$ cat src/rtl/riscv_pkg.sv
// Shared types for the memory arbiter slice.
// Optional perf counters in mem_arbiter are enabled by MEM_ARB_PERF_EN.
package riscv_pkg;

  localparam int ADDR_W_DEF = 32;
  localparam int DATA_W_DEF = 32;
  localparam int STARVE_DEF = 4;

  localparam logic OWNER_I = 1'b0;
  localparam logic OWNER_D = 1'b1;

  typedef enum logic [1:0] {
    IDLE,
    ISSUE,
    WAIT
  } arb_state_t;

endpackage

$ cat src/rtl/mem_arb_pick.sv
// Combinational winner selection between fetch and data requesters.
// Data wins ties unless fetch has been starved for STARVE_LIMIT grants.
module mem_arb_pick
  import riscv_pkg::*;
#(
  parameter int STARVE_LIMIT = STARVE_DEF,
  parameter int CNT_W        = $clog2(STARVE_LIMIT + 1)
) (
  input  logic             i_req,
  input  logic             d_req,
  input  logic [CNT_W-1:0] starve_cnt,
  output logic             owner,
  output logic             any_req
);

  logic starved;

  assign starved = (starve_cnt == CNT_W'(STARVE_LIMIT));
  assign any_req = i_req | d_req;

  always_comb begin
    owner = OWNER_I;
    unique case (1'b1)
      d_req & ~(i_req & starved): owner = OWNER_D;
      default:                    owner = OWNER_I;
    endcase
  end

endmodule

$ cat src/rtl/mem_arbiter.sv
// Single-port memory arbiter: fetch vs load/store, IDLE/ISSUE/WAIT FSM.
// Define MEM_ARB_PERF_EN to add grant and stall performance counters.
module mem_arbiter
  import riscv_pkg::*;
#(
  parameter int ADDR_W       = ADDR_W_DEF,
  parameter int DATA_W       = DATA_W_DEF,
  parameter int STARVE_LIMIT = STARVE_DEF
) (
  input  logic              clk,
  input  logic              rst_n,
  input  logic              i_req,
  input  logic [ADDR_W-1:0] i_addr,
  output logic              i_gnt,
  output logic              i_rvalid,
  output logic [DATA_W-1:0] i_rdata,
  input  logic              d_req,
  input  logic              d_we,
  input  logic [ADDR_W-1:0] d_addr,
  input  logic [DATA_W-1:0] d_wdata,
  output logic              d_gnt,
  output logic              d_rvalid,
  output logic [DATA_W-1:0] d_rdata,
  output logic              mem_req,
  output logic              mem_we,
  output logic [ADDR_W-1:0] mem_addr,
  output logic [DATA_W-1:0] mem_wdata,
  input  logic              mem_ready,
  input  logic              mem_rvalid,
  input  logic [DATA_W-1:0] mem_rdata,
`ifdef MEM_ARB_PERF_EN
  output logic [31:0]       perf_i_grants,
  output logic [31:0]       perf_d_grants,
  output logic [31:0]       perf_stall_cycles,
`endif
  output logic              busy
);

  localparam int CNT_W = $clog2(STARVE_LIMIT + 1);

  arb_state_t        state;
  arb_state_t        state_nx;
  logic              owner;
  logic              any_req;
  logic              grant;
  logic              cap_owner;
  logic              cap_we;
  logic [ADDR_W-1:0] cap_addr;
  logic [DATA_W-1:0] cap_wdata;
  logic [CNT_W-1:0]  starve_cnt;
  logic              done_wr;
  logic              done_rd;

  mem_arb_pick #(
    .STARVE_LIMIT(STARVE_LIMIT),
    .CNT_W       (CNT_W)
  ) u_pick (
    .i_req     (i_req),
    .d_req     (d_req),
    .starve_cnt(starve_cnt),
    .owner     (owner),
    .any_req   (any_req)
  );

  // Grants are suppressed while reset is held so every output reads 0.
  assign grant = (state == IDLE) & any_req & rst_n;
  assign i_gnt = grant & (owner == OWNER_I);
  assign d_gnt = grant & (owner == OWNER_D);
  assign busy  = (state != IDLE);

  assign mem_req   = (state == ISSUE);
  assign mem_we    = mem_req & cap_we;
  assign mem_addr  = mem_req ? cap_addr : '0;
  assign mem_wdata = mem_req ? cap_wdata : '0;

  assign done_wr = (state == ISSUE) & mem_ready & cap_we;
  assign done_rd = (state == WAIT) & mem_rvalid;

  always_comb begin
    state_nx = state;
    unique case (state)
      IDLE:    if (grant) state_nx = ISSUE;
      ISSUE:   if (mem_ready) state_nx = cap_we ? IDLE : WAIT;
      WAIT:    if (mem_rvalid) state_nx = IDLE;
      default: state_nx = IDLE;
    endcase
  end

  always_ff @(posedge clk or negedge rst_n) begin
    if (!rst_n) state <= IDLE;
    else        state <= state_nx;
  end

  always_ff @(posedge clk or negedge rst_n) begin
    if (!rst_n) begin
      cap_owner <= OWNER_I;
      cap_we    <= 1'b0;
      cap_addr  <= '0;
      cap_wdata <= '0;
    end else if (grant) begin
      cap_owner <= owner;
      cap_we    <= (owner == OWNER_D) & d_we;
      cap_addr  <= (owner == OWNER_D) ? d_addr : i_addr;
      cap_wdata <= (owner == OWNER_D) ? d_wdata : '0;
    end
  end

  always_ff @(posedge clk or negedge rst_n) begin
    if (!rst_n) begin
      starve_cnt <= '0;
    end else if (i_gnt) begin
      starve_cnt <= '0;
    end else if (d_gnt & i_req &
                 (starve_cnt != CNT_W'(STARVE_LIMIT))) begin
      starve_cnt <= starve_cnt + 1'b1;
    end
  end

  // Stores report completion with zero data.
  always_ff @(posedge clk or negedge rst_n) begin
    if (!rst_n) begin
      i_rvalid <= 1'b0;
      d_rvalid <= 1'b0;
      i_rdata  <= '0;
      d_rdata  <= '0;
    end else begin
      i_rvalid <= 1'b0;
      d_rvalid <= 1'b0;
      if (done_wr | done_rd) begin
        if (cap_owner == OWNER_D) begin
          d_rvalid <= 1'b1;
          d_rdata  <= done_rd ? mem_rdata : '0;
        end else begin
          i_rvalid <= 1'b1;
          i_rdata  <= done_rd ? mem_rdata : '0;
        end
      end
    end
  end

`ifdef MEM_ARB_PERF_EN
  logic stall;

  assign stall = (i_req & ~i_gnt) | (d_req & ~d_gnt);

  always_ff @(posedge clk or negedge rst_n) begin
    if (!rst_n) begin
      perf_i_grants     <= '0;
      perf_d_grants     <= '0;
      perf_stall_cycles <= '0;
    end else begin
      perf_i_grants     <= perf_i_grants + {31'b0, i_gnt};
      perf_d_grants     <= perf_d_grants + {31'b0, d_gnt};
      perf_stall_cycles <= perf_stall_cycles + {31'b0, stall};
    end
  end
`endif

endmodule

$ cat config.mk
export PLATFORM = ihp-sg13g2
export DESIGN_NAME = mem_arbiter
export DESIGN_NICKNAME = d
export VERILOG_FILES = /design/src/rtl/riscv_pkg.sv /design/src/rtl/mem_arb_pick.sv /design/src/rtl/mem_arbiter.sv
export SDC_FILE = /design/constraint.sdc
export NUM_CORES = 1
export LEC_CHECK = 0
export ABC_AREA = 1
export BUFFER_PORTS_ARGS = -buffer_cell sg13g2_buf_2
export CAP_MARGIN = 10
export CORE_AREA = 20 20 183 186
export DETAILED_ROUTE_END_ITERATION = 16
export DIE_AREA = 0 0 203 206
export GPL_TIMING_DRIVEN = 0
export PLACE_DENSITY = 0.77
export SYNTH_ARGS = -nofsm -noshare
export SYNTH_HDL_FRONTEND = slang
export SYNTH_SLANG_ARGS = --single-unit
export TNS_END_PERCENT = 50
$ cat constraint.sdc
create_clock -name clk -period 0.9 [get_ports clk]
set_input_delay 0.09 -clock clk [delete_from_list [all_inputs] [get_ports clk]]
set_output_delay 0.09 -clock clk [all_outputs]
set_load 0.03 [all_outputs]
* After elaboration in Yosys (flattened, before gate mapping) *
Index checks and enable logic that the tools add are counted.

cells by class
  $add $sub $neg = 1
  eq/ne operators = 7
  mux-type cells = 17
  bitwise logic cells = 18
  reduce and logical (&&, ||, !) cells = 6

operator list
  kind                                                  count
  two-way mux 32 bit                                    5
  AND 1 bit                                             13
  two-way mux 2 bit                                     4
  two-way mux 3 bit                                     2
  case mux 2 bit (3 select lines)                       1
  two-way mux 1 bit                                     5
  != test 2 bit (second input constant)                 2
  AND reduction 2 bit                                   2
  nonzero test 2 bit                                    2
  adder 3 x 1 -> 3 bit (second input constant)          1
  equality test 3 bit (second input constant)           1
  != test 3 bit (second input constant)                 1
  inverter 1 bit                                        3
  AND reduction 3 bit                                   1
  equality test 2 x 1 -> 1 bit (second input constant)  1
  equality test 2 bit (second input constant)           1
  logical NOT 2 bit                                     1
  != test 2 x 1 -> 1 bit (second input constant)        1
  OR 1 bit                                              2

word-level totals
  flip-flop bits (word level) = 137
  bits of input ports = 135
  output and inout bits = 135
  word-level logic and storage cells = 59

* Longest topological paths before layout *
Gate-level depths: netlist of the first run.

  word-level depth = 10
  gate-level depth with buffers = 8
  depth with buffers taken out = 7

* By module *
A second synthesis of the first run with hierarchy kept.

unflattened totals
  cells, all modules = 715
  area total of the unflattened synthesis = 11379.9 sq um

by module, submodules not included
  module        instances  cells an instance  area each (sq um)  seq. area each (sq um)
  mem_arbiter   1          709                11321.9            6711.5
  mem_arb_pick  1          6                  58.1               0.0

* Worst setup path before layout of the first run *
No wires, ideal clock.

  path type = flip-flop to output port
  start = register state[0]
  end = output mem_addr[23]
  arrival time = 888 ps
  slack = -78 ps
  stages on the path, launching flop included = 7
  path buffers = 2
  cells stage by stage = dfrbpq_1 -> inv_2 -> nor2_2 -> inv_1 -> buf_2 -> buf_2 -> nor2b_1

between the ends
  longest elaborated chain between the ends = 2

RTL lines
  what                          line               source
  start, declared               mem_arbiter.sv:41  arb_state_t state;
  start signal, assigned        mem_arbiter.sv:91  else state <= state_nx;
  equality test 2 x 1 -> 1 bit  mem_arbiter.sv:71  assign mem_req = (state == ISSUE);
  net mem_req                   mem_arbiter.sv:24  output logic mem_req,
  two-way mux 32 bit            mem_arbiter.sv:73  assign mem_addr = mem_req ? cap_addr : '0;
  end, declared                 mem_arbiter.sv:26  output logic [ADDR_W-1:0] mem_addr,

The timed path passes the listed nets, and every way through them passes these cells.

* Worst setup path after layout of the first run *
  start = register state[1]
  end = register cap_addr[13]

between the ends
  longest elaborated chain between the ends = 3

RTL lines
  what                    line                source
  logical NOT 2 bit       mem_arbiter.sv:66   assign grant = (state == IDLE) & any_req & rst_n;
  AND 1 bit (2 in a row)  mem_arbiter.sv:66
  end signal, assigned    mem_arbiter.sv:103  cap_addr <= (owner == OWNER_D) ? d_addr : i_addr;
  end, declared           mem_arbiter.sv:48   logic [ADDR_W-1:0] cap_addr;

No other way between the ends.
A chain may end at the register's enable or synchronous reset.

==> results of run 1 <==
## report_power, final
part / switching (mW) / internal (mW)
combinational: 7.34 / 8.04
sequential: 1.20 / 11.8
clock: 2.49 / 5.30
total: 11.0 / 25.1
## cells by family after synthesis
kind of cell	share of synthesized area
DFF	0.575
buffers and inverters	0.0773
and+or+nand+nor	0.315
AOI/OAI and AO/OA	0.0313
xor gates and xnor gates	0.00124
## worst reg2reg max path, stage by stage, from the launching register on
cell	delay (ps)
dfrbpq_2	190
inv_2	40
nand2_2	80
a21oi_2	110
buf_2	110
buf_8	80
buf_8	70
buf_16	70
buf_16	80
buf_16	70
buf_16	70
nand3_1	140
nand3_1	90
## registers in the layout (all words and copies together) (netlist names)
register and cells:
cap_addr 32, cap_wdata 32, d_rdata 32, i_rdata 32, starve_cnt 3, state 2, cap_owner 1, cap_we 1
d_rvalid 1, i_rvalid 1
## area by class of cell
class | instances | area (µm²) | share of cell area
clock buffer | 49 | 1500 | 0.0678
multi-input combinational | 485 | 4500 | 0.203
buffer | 43 | 1030 | 0.0463
timing repair buffer | 521 | 8080 | 0.364
clock inverter | 9 | 49.0 | 0.00221
inverter | 47 | 318 | 0.0143
sequential | 137 | 6720 | 0.303
## repair_timing
| action | in CTS | in global routing |
|---|---|---|
| setup buffers | 38 | 20 |
| gates resized for setup | 271 | 209 |
| pin swaps | 29 | 17 |
| gates cloned | 0 | 0 |
| hold endpoints to repair | 131 | 0 |
| hold buffers | 131 | 0 |
| endpoints found under the setup margin | 205 | 213 |
## metrics by stage
stage / instances / hold slack (ps)
floorplan: 719 / 173
global route: 1291 / 73.2
finish: 1291 / 70.5
CTS: 1282 / 28.8
detailed placement: 1061 / 265
global placement: 988 / 251
## placed cells by master, fill, tap and decap left out, types with 3 or more instances in the layout
cell type,instances
buf_8,120
buf_4,16
dfrbpq_1,135
nand2_1,142
o21ai_1,37
buf_2,231
buf_16,65
inv_4,3
nand3_1,161
inv_1,49
buf_1,50
dlygate4sd3_1,131
nor2b_2,57
nand2_2,67
nor2_2,6
nor2b_1,7
## layer usage
metal / up-vias / track usage
Metal1: 3578 / -
Metal4: 41 / 0.0130
Metal2: 3978 / 0.357
Metal5: - / 0
Metal3: 700 / 0.207
## worst max path at each step
stage	end	slack (ps)	startpoint
2_1_floorplan	mem_addr[23]	-80	state[0]
3_3_place_gp	d_gnt	-1730	rst_n
3_5_place_dp	cap_addr[11]	-1230	rst_n
4_1_cts	mem_addr[28]	-420	state[0]
5_1_grt	cap_addr[13]	-610	state[1]
6_report	cap_addr[13]	-470	state[1]
==> flow_metrics.env, run 1 <==
export IMPL_cp_data_arrival_time_ps=1600
export IMPL_grt_pass1_wl_um=64400
export IMPL_wl_per_cell_um=39.5
export IMPL_synth_nets=854
export IMPL_synth_sequential_area_ratio=0.575
export IMPL_nets=1419
export IMPL_io_pins=270
export IMPL_path_clk_slew_ps=30
export IMPL_wirelength_um=51000
export IMPL_hold_violations=0
export IMPL_cts_sinks=137
export IMPL_n_antenna_cell=0
export IMPL_holdCritStartpoint="i_req"
export IMPL_postSynthAreaPerCell_um2=16.2
export IMPL_reg2reg_depth=12
export IMPL_grt_setup_unrepaired="yes"
export IMPL_htree_levels=5
export IMPL_cp_required_ps=1130
export IMPL_end_kind="flip-flop"
export IMPL_synth_cells=719
export IMPL_place_ws_ps=-1230
export IMPL_place_hpwl_um=26300
export IMPL_well_tap_count=0
export IMPL_drive_gt1_frac=0.444
export IMPL_top_layer_used="Metal5"
export IMPL_yosysTopAreaCellShare=0.575
export IMPL_violations="max-fanout violations, negative setup slack"
export IMPL_slew_viol_final=0
export IMPL_grt_max_degree=17
export IMPL_fanout_violations=1
export IMPL_dieArea_mm2=0.0418
export IMPL_maxCapViolations=0
export IMPL_grtUsageTotal=0.139
export IMPL_synth_flop_cell="dfrbpq_1"
export IMPL_tns_ps=-66520
export IMPL_p_per_area_mw_per_mm2=1630
export IMPL_die_h_um=206
export IMPL_via_per_inst=6.43
export IMPL_portBuffers=269
export IMPL_syn_area_mm2=0.0117
export IMPL_status="complete, but fails checks"
export IMPL_clockBufferDepth=3
export IMPL_drtIter0Drc=790
export IMPL_finalWorstPathRequiredPeriod_ps=1370
export IMPL_dpl_cell_area_mm2=0.0148
export IMPL_wl_metal4_um=5160
export IMPL_ys_warn_count=1
export IMPL_crit_type="reg2reg"
export IMPL_setup_violations=205
export IMPL_grt_pass1_vias=7869
export IMPL_antenna_found_initial=0
export IMPL_grt_overflow=0
export IMPL_ys_seq_elements=137
export IMPL_drtPass1Iterations=4
export IMPL_synth_most_common_cell="nand2_1"
export IMPL_cts_tree="done"
export IMPL_cp_max_fo=8
export IMPL_crit_chain="inv_2, nand2_2, a21oi_2, buf_2, buf_8, buf_8, buf_16, buf_16, buf_16, buf_16, nand3_1, nand3_1"
export IMPL_cp_num_cells=12
export IMPL_synth_area_top_cells="dfrbpq_1 (58%), nand2_1 (13%), nand3_1 (13%)"
export IMPL_cpMostUsedCell="buf_16"
export IMPL_synth_cell_types=19
export IMPL_tightest_slew_ps=307
export IMPL_cts_root_buf="buf_8"
export IMPL_rows=43
export IMPL_whs_endpoint="starve_cnt[1]"
export IMPL_start_util=0.441
export IMPL_cpLargestDelayFamily="buffers and inverters"
export IMPL_gp_congestion=0.620
export IMPL_reg2reg_to="cap_addr[13]"
export IMPL_hold_path_class="in2reg"
export IMPL_core_mm2=0.0264
export IMPL_ir_drop_mv=23.1
export IMPL_synth_common_cells="nand2_1 (204), nand3_1 (161), dfrbpq_1 (137)"
export IMPL_crit_slowest_cell="dfrbpq_2"
export IMPL_total_power_mw=36.2
export IMPL_skew_ps=34.5
export IMPL_wl_metal3_um=21200
export IMPL_critical_path_max_stage_delay_ps=190
export IMPL_die_w_um=203
export IMPL_cts_made_buffers=49
export IMPL_worst_setup_path_start_kind="flip-flop"
export IMPL_fillers=715
export IMPL_dr_total_vias=8297
export IMPL_rr_startpoint="state[1]"
export IMPL_worst_slack_ps=-474
export IMPL_max_slew_margin_rel=0.878
export IMPL_wl_metal2_um=24400
export IMPL_final_util=0.839
export IMPL_fin_crit_sh=1.53
export IMPL_ant_nets=0
export IMPL_fin_area_mm2=0.0222
export IMPL_max_clock_freq_ghz=0.728
export IMPL_r2r_slack_ps=-470
export IMPL_drc_errors=0
export IMPL_synth_top_cell_by_area="dfrbpq_1"
export IMPL_path_buf_inv=8
export IMPL_hold_depth=5
export IMPL_power_leakage_nw=603
export IMPL_syn2layout_area_growth_pct=90.2
export IMPL_clk_latency_ps=390
No activity file was read; power rests on OpenSTA's default activity.
==> run 2, diff against run 1 <==
--- a/config.mk
+++ b/config.mk
@@ -11,7 +11,6 @@
 export CORE_AREA = 20 20 183 186
 export DETAILED_ROUTE_END_ITERATION = 16
 export DIE_AREA = 0 0 203 206
-export GPL_TIMING_DRIVEN = 0
 export PLACE_DENSITY = 0.77
 export SYNTH_ARGS = -nofsm -noshare
 export SYNTH_HDL_FRONTEND = slang
==> flow_metrics.env, run 2 (synthesis results as in run 1) <==
export IMPL_status="complete, but fails checks"
export IMPL_violations="max-fanout violations, negative setup slack"
export IMPL_n_antenna_cell=0
export IMPL_clockBufferDepth=3
export IMPL_worst_setup_path_start_kind="flip-flop"
export IMPL_drc_errors=0
export IMPL_grt_pass1_wl_um=64200
export IMPL_antenna_found_initial=0
export IMPL_path_clk_slew_ps=30
export IMPL_grt_overflow=0
export IMPL_final_common_cell="buf_2"
export IMPL_hold_path_class="in2async"
export IMPL_max_slew_margin_rel=0.900
export IMPL_dr_total_vias=8502
export IMPL_max_clock_freq_ghz=0.753
export IMPL_gp_congestion=0.623
export IMPL_well_tap_count=0
export IMPL_cts_root_buf="buf_8"
export IMPL_p_per_area_mw_per_mm2=1630
export IMPL_end_kind="output pin"
export IMPL_wl_per_cell_um=39.9
export IMPL_drtPass1Iterations=7
export IMPL_setup_violations=204
export IMPL_cts_sinks=137
export IMPL_cp_required_ps=810
export IMPL_core_mm2=0.0264
export IMPL_total_power_mw=35.6
export IMPL_clk_latency_ps=380
export IMPL_io_pins=270
export IMPL_cts_tree="done"
export IMPL_finalWorstPathRequiredPeriod_ps=1330
export IMPL_slew_viol_final=0
export IMPL_htree_levels=5
export IMPL_fillers=757
export IMPL_grt_pass1_vias=7812
export IMPL_place_hpwl_um=25100
export IMPL_ir_drop_mv=16.4
export IMPL_rows=43
export IMPL_cp_data_arrival_time_ps=1240
export IMPL_grt_max_degree=17
export IMPL_reg2reg_to="cap_wdata[29]"
export IMPL_skew_ps=11.3
export IMPL_final_util=0.825
export IMPL_rr_startpoint="state[0]"
export IMPL_cts_made_buffers=49
export IMPL_r2r_slack_ps=-370
export IMPL_portBuffers=269
export IMPL_drtIter0Drc=754
export IMPL_die_h_um=206
export IMPL_fin_crit_sh=1.47
export IMPL_die_w_um=203
export IMPL_hold_violations=0
export IMPL_drive_gt1_frac=0.462
export IMPL_fanout_violations=1
export IMPL_syn2layout_area_growth_pct=87.1
export IMPL_grtUsageTotal=0.138
export IMPL_start_util=0.441
export IMPL_crit_type="reg2out"
export IMPL_dieArea_mm2=0.0418
export IMPL_grt_setup_unrepaired="yes"
export IMPL_via_per_inst=6.55
export IMPL_mostFrequentLayoutCells="buf_2 (236), nand3_1 (161), dfrbpq_1 (135), dlygate4sd3_1 (131), buf_8 (122)"
export IMPL_ant_nets=0
export IMPL_reg2reg_depth=10
export IMPL_tightest_slew_ps=251
export IMPL_maxCapViolations=0
export IMPL_nets=1427
export IMPL_worst_slack_ps=-427
export IMPL_power_leakage_nw=613
export IMPL_wirelength_um=51900
export IMPL_cp_max_fo=8
run 2: where the power goes:
part | internal, mW | switching, mW | total [mW]
Clock | 5.30 | 2.52 | 7.82
Combinational | 7.42 | 7.22 | 14.6
Sequential | 11.8 | 1.33 | 13.1
Total | 24.5 | 11.1 | 35.6
run 2: worst max path at each step:
stage	start	to	slack [ps]	depth (start not counted)
6_report	state[0]	mem_wdata[15]	-430	8
5_1_grt	state[0]	mem_addr[18]	-480	8
4_1_cts	state[0]	mem_addr[4]	-370	8
3_5_place_dp	state[0]	cap_addr[6]	-290	8
3_3_place_gp	state[1]	cap_wdata[6]	-110	7
2_1_floorplan	state[0]	mem_addr[23]	-80	6
run 2: metrics by stage:
stage | hold WS [ps] | setup TNS (ps) | cells | setup slack, ps | instance area [µm²]
3_5_place_dp | 262 | -13770 | 1084 | -291 | 15000
4_1_cts | 81.9 | -46770 | 1295 | -372 | 20300
3_3_place_gp | 258 | -10280 | 1081 | -113 | 15000
5_1_grt | 80.5 | -65250 | 1299 | -481 | 21800
2_1_floorplan | 173 | -6440 | 719 | -77.7 | 11800
6_report | 95.5 | -53970 | 1299 | -427 | 21800
run 2: metal layers:
| layer | share of wire | wire length [µm] | GRT usage | up-vias |
|---|---|---|---|---|
| Metal1 | - | - | - | 3577 |
| Metal2 | 0.47 | 24600 | 0.359 | 4144 |
| Metal3 | 0.41 | 21100 | 0.202 | 722 |
| Metal4 | 0.11 | 5880 | 0.0104 | 59 |
| Metal5 | 0.0052 | 270 | 0.000330 | - |
run 2: critical path: stages, from the launching register on:
cell and delay (ps):
dfrbpq_2 190, inv_4 30, nor2_2 90, buf_8 100, inv_8 40, buf_16 80
buf_16 80, nor2b_1 90, buf_2 150
run 2: timing repair:
action	4_1_cts	5_1_grt
cloned	0	0
setup endpoints to repair	203	206
resized for setup	181	238
hold buffers	131	0
endpoints found under the hold margin	131	0
pin swaps	36	28
setup buffers	35	14
run 2: final cells by class:
cell class                 instances  area (µm²)  area share
clock buffer                      49        1500      0.0689
clock inverter                     9        49.0     0.00224
inverter                          47         301      0.0138
multi-input combinational        485        4650       0.213
sequential                       137        6720       0.308
timing repair buffer             572        8610       0.394
==> run 3, diff against run 2 <==
--- a/config.mk
+++ b/config.mk
@@ -5,13 +5,12 @@
 export SDC_FILE = /design/constraint.sdc
 export NUM_CORES = 1
 export LEC_CHECK = 0
-export ABC_AREA = 1
 export BUFFER_PORTS_ARGS = -buffer_cell sg13g2_buf_2
 export CAP_MARGIN = 10
-export CORE_AREA = 20 20 183 186
+export CORE_AREA = 20 20 173 176
 export DETAILED_ROUTE_END_ITERATION = 16
-export DIE_AREA = 0 0 203 206
-export PLACE_DENSITY = 0.77
+export DIE_AREA = 0 0 193 196
+export PLACE_DENSITY = 0.82
 export SYNTH_ARGS = -nofsm -noshare
 export SYNTH_HDL_FRONTEND = slang
 export SYNTH_SLANG_ARGS = --single-unit
==> constraint.sdc (replaced) <==
create_clock -name clk -period 1.45 [get_ports clk]
set_input_delay 0.145 -clock clk [delete_from_list [all_inputs] [get_ports clk]]
set_output_delay 0.145 -clock clk [all_outputs]
set_load 0.03 [all_outputs]
==> flow_metrics.env, run 3 <==
export IMPL_status="complete, but fails checks"
export IMPL_violations="max-fanout violations"
export IMPL_drtIter0Drc=328
export IMPL_hold_violations=0
export IMPL_busiest_layer="Metal2"
export IMPL_die_w_um=193
export IMPL_metal2_usage=0.263
export IMPL_synth_area_top_cells="dfrbpq_1 (58%), mux2_1 (10%), and2_1 (10%)"
export IMPL_ant_nets=0
export IMPL_drive_gt1_frac=0.350
export IMPL_cts_sinks=137
export IMPL_fin_crit_sh=0.985
export IMPL_gp_congestion=0.628
export IMPL_fin_area_mm2=0.0167
export IMPL_yosysTopAreaCellShare=0.584
export IMPL_drtPass1Iterations=4
export IMPL_start_util=0.498
export IMPL_synth_sequential_area_ratio=0.584
export IMPL_dpl_cell_area_mm2=0.0140
export IMPL_p_int_mw=13.4
export IMPL_groute_layer_metal4_usage=0.000581
export IMPL_synth_most_common_cell="dfrbpq_1"
export IMPL_cts_root_buf="buf_8"
export IMPL_crit_chain="or2_1, o21ai_1, buf_4, buf_8, nor2b_1, buf_2"
export IMPL_maxCapViolations=0
export IMPL_cp_required_ps=1310
export IMPL_p_per_area_mw_per_mm2=1110
export IMPL_fillers=927
export IMPL_grt_overflow=0
export IMPL_cts_tree="done"
export IMPL_wl_per_cell_um=30.7
export IMPL_cp_data_arrival_time_ps=1280
export IMPL_via_per_inst=5.56
export IMPL_postSynthAreaPerCell_um2=20.1
export IMPL_nets=1139
export IMPL_grt_pass1_vias=5796
export IMPL_skew_ps=5.98
export IMPL_hold_path_class="in2reg"
export IMPL_io_pins=270
export IMPL_grt_max_degree=17
export IMPL_cts_made_buffers=49
export IMPL_synth_flop_cell="dfrbpq_1"
export IMPL_path_buf_inv=3
export IMPL_n_antenna_cell=0
export IMPL_portBuffers=269
export IMPL_tns_ps=0
export IMPL_comb_power_share=0.296
export IMPL_dr_total_vias=5622
export IMPL_die_h_um=196
export IMPL_ys_warn_count=1
export IMPL_syn2layout_area_growth_pct=45.5
export IMPL_syn_area_mm2=0.0115
export IMPL_path_clk_slew_ps=20
export IMPL_grt_pass1_wl_um=44500
export IMPL_drc_errors=0
export IMPL_ir_drop_mv=9.51
export IMPL_final_common_cell="buf_2"
export IMPL_switchingPower_mw=5.20
export IMPL_antenna_found_initial=0
export IMPL_wirelength_um=31100
export IMPL_crit_type="reg2out"
export IMPL_multi_input_area_mm2=0.00404
export IMPL_mostFrequentLayoutCells="buf_2 (280), dfrbpq_1 (133), and2_1 (129), a21o_1 (66), buf_1 (66)"
export IMPL_synth_cell_types=21
export IMPL_critical_path_max_stage_delay_ps=190
export IMPL_p_clk_frac=0.253
export IMPL_core_mm2=0.0231
export IMPL_clk_latency_ps=370
export IMPL_seq_area_mm2=0.00672
export IMPL_synth_cells=573
export IMPL_slew_viol_final=0
export IMPL_clockBufferDepth=3
export IMPL_p_sw_frac=0.280
export IMPL_pwr_share_seq=0.451
export IMPL_htree_levels=5
export IMPL_tightest_slew_ps=249
export IMPL_finalWorstPathRequiredPeriod_ps=1430
export IMPL_dieArea_mm2=0.0378
export IMPL_max_clock_freq_ghz=0.700
export IMPL_well_tap_count=0
export IMPL_grtUsageTotal=0.105
export IMPL_crit_slowest_cell="dfrbpq_2"
export IMPL_ys_seq_elements=137
export IMPL_critPathLaunch="starve_cnt[0]"
export IMPL_grtUsagemetal3=0.168
export IMPL_power_leakage_nw=572
export IMPL_place_hpwl_um=21900
export IMPL_cpLargestDelayFamily="buffers and inverters"
export IMPL_synth_top_cell_by_area="dfrbpq_1"
export IMPL_holdCritStartpoint="d_req"
export IMPL_synth_common_cells="dfrbpq_1 (137), and2_1 (129), a21o_1 (66)"
export IMPL_worst_setup_path_start_kind="flip-flop"
export IMPL_fanout_violations=1
export IMPL_cp_max_fo=8
export IMPL_rr_startpoint="starve_cnt[0]"
export IMPL_final_util=0.725
export IMPL_max_slew_margin_rel=0.901
export IMPL_total_power_mw=18.6
export IMPL_synth_nets=708
export IMPL_setup_violations=0
export IMPL_end_kind="output pin"
export IMPL_rows=40
[run 3: cell types whose count changed in the layout (fill, tap and decap cells not counted), moves of 44 or more]
| cell | change |
|---|---|
| nand3_1 | -159 |
| and2_1 | +129 |
| nand2_2 | -108 |
| buf_8 | -85 |
| dlygate4sd3_1 | -72 |
| a21o_1 | +66 |
| mux2_1 | +65 |
| nand2_1 | -63 |
| nor2b_2 | -57 |
| buf_2 | +44 |
[run 3: cell families after synthesis]
logic type             Yosys count  synth area share
AO/OA/AOI/OAI                  106             0.104
buffers and inverters           78            0.0660
multiplexers                    65             0.103
AND/OR/NAND/NOR                187             0.143
flip-flops                     137             0.584
[run 3: path summary, 6_finish.rpt]
| check | slack (ps) | depth (start not counted) | end |
|---|---|---|---|
| worst max-delay path | 20 | 6 | i_gnt |
| worst min-delay path | 10 | 3 | starve_cnt[1] |
| worst max register to register | 90 | 9 | cap_wdata[8] |
| worst min register to register | 280 | 2 | cap_wdata[30] |
| max in group asynchronous | 600 | 4 | d_rdata[22] |
| min in group asynchronous | 30 | 1 | d_rdata[3] |
[run 3: through the flow]
| step | hold slack [ps] | std cells | setup WS, ps |
|---|---|---|---|
| after CTS | 0.309 | 1000 | 4.31 |
| after global placement | 270 | 879 | 224 |
| after detailed placement | 276 | 879 | 170 |
| final | 13.6 | 1011 | 21.1 |
| after floorplan | 226 | 573 | 357 |
| after global routing | 0.800 | 1011 | -23.2 |
[run 3: what timing repair did]
item,CTS,global route
hold endpoints to repair,66,1
hold buffers,58,1
setup buffers,5,10
setup endpoints to repair,60,87
gates resized for setup,11,15
cloned,0,0
pin swaps,3,4
[run 3: layer usage]
layer | part of all wire | routed length [µm]
Metal2 | 0.52 | 16200
Metal4 | 0.025 | 780
Metal5 | 0.00035 | 11
Metal3 | 0.45 | 14100
[run 3: power groups by stage]
stage | logic, mW | registers, mW | clock network [mW]
5_1_grt | 5.83 | 8.50 | 4.91
4_1_cts | 5.35 | 8.35 | 4.70
3_5_place_dp | 5.17 | 8.36 | 0
3_3_place_gp | 5.09 | 8.31 | 0
6_report | 5.49 | 8.38 | 4.70
2_1_floorplan | 2.64 | 8.95 | 0
[run 3: worst reg2reg max path, stage by stage, from the launching register on]
cell and delay, ps:
dfrbpq_2 190, or2_1 120, o21ai_1 140, buf_1 110, buf_1 70, or2_2 90, buf_1 160, buf_4 170
buf_1 120, o21ai_1 70
[run 3: layout make-up]
| cell class | count | area share |
|---|---|---|
| flip-flops and latches | 137 | 0.402 |
| repair buffers | 417 | 0.251 |
| multi-input cells | 358 | 0.241 |
| clock buffers | 49 | 0.0899 |
| inverters | 41 | 0.0138 |
| clock inverters | 9 | 0.00293 |
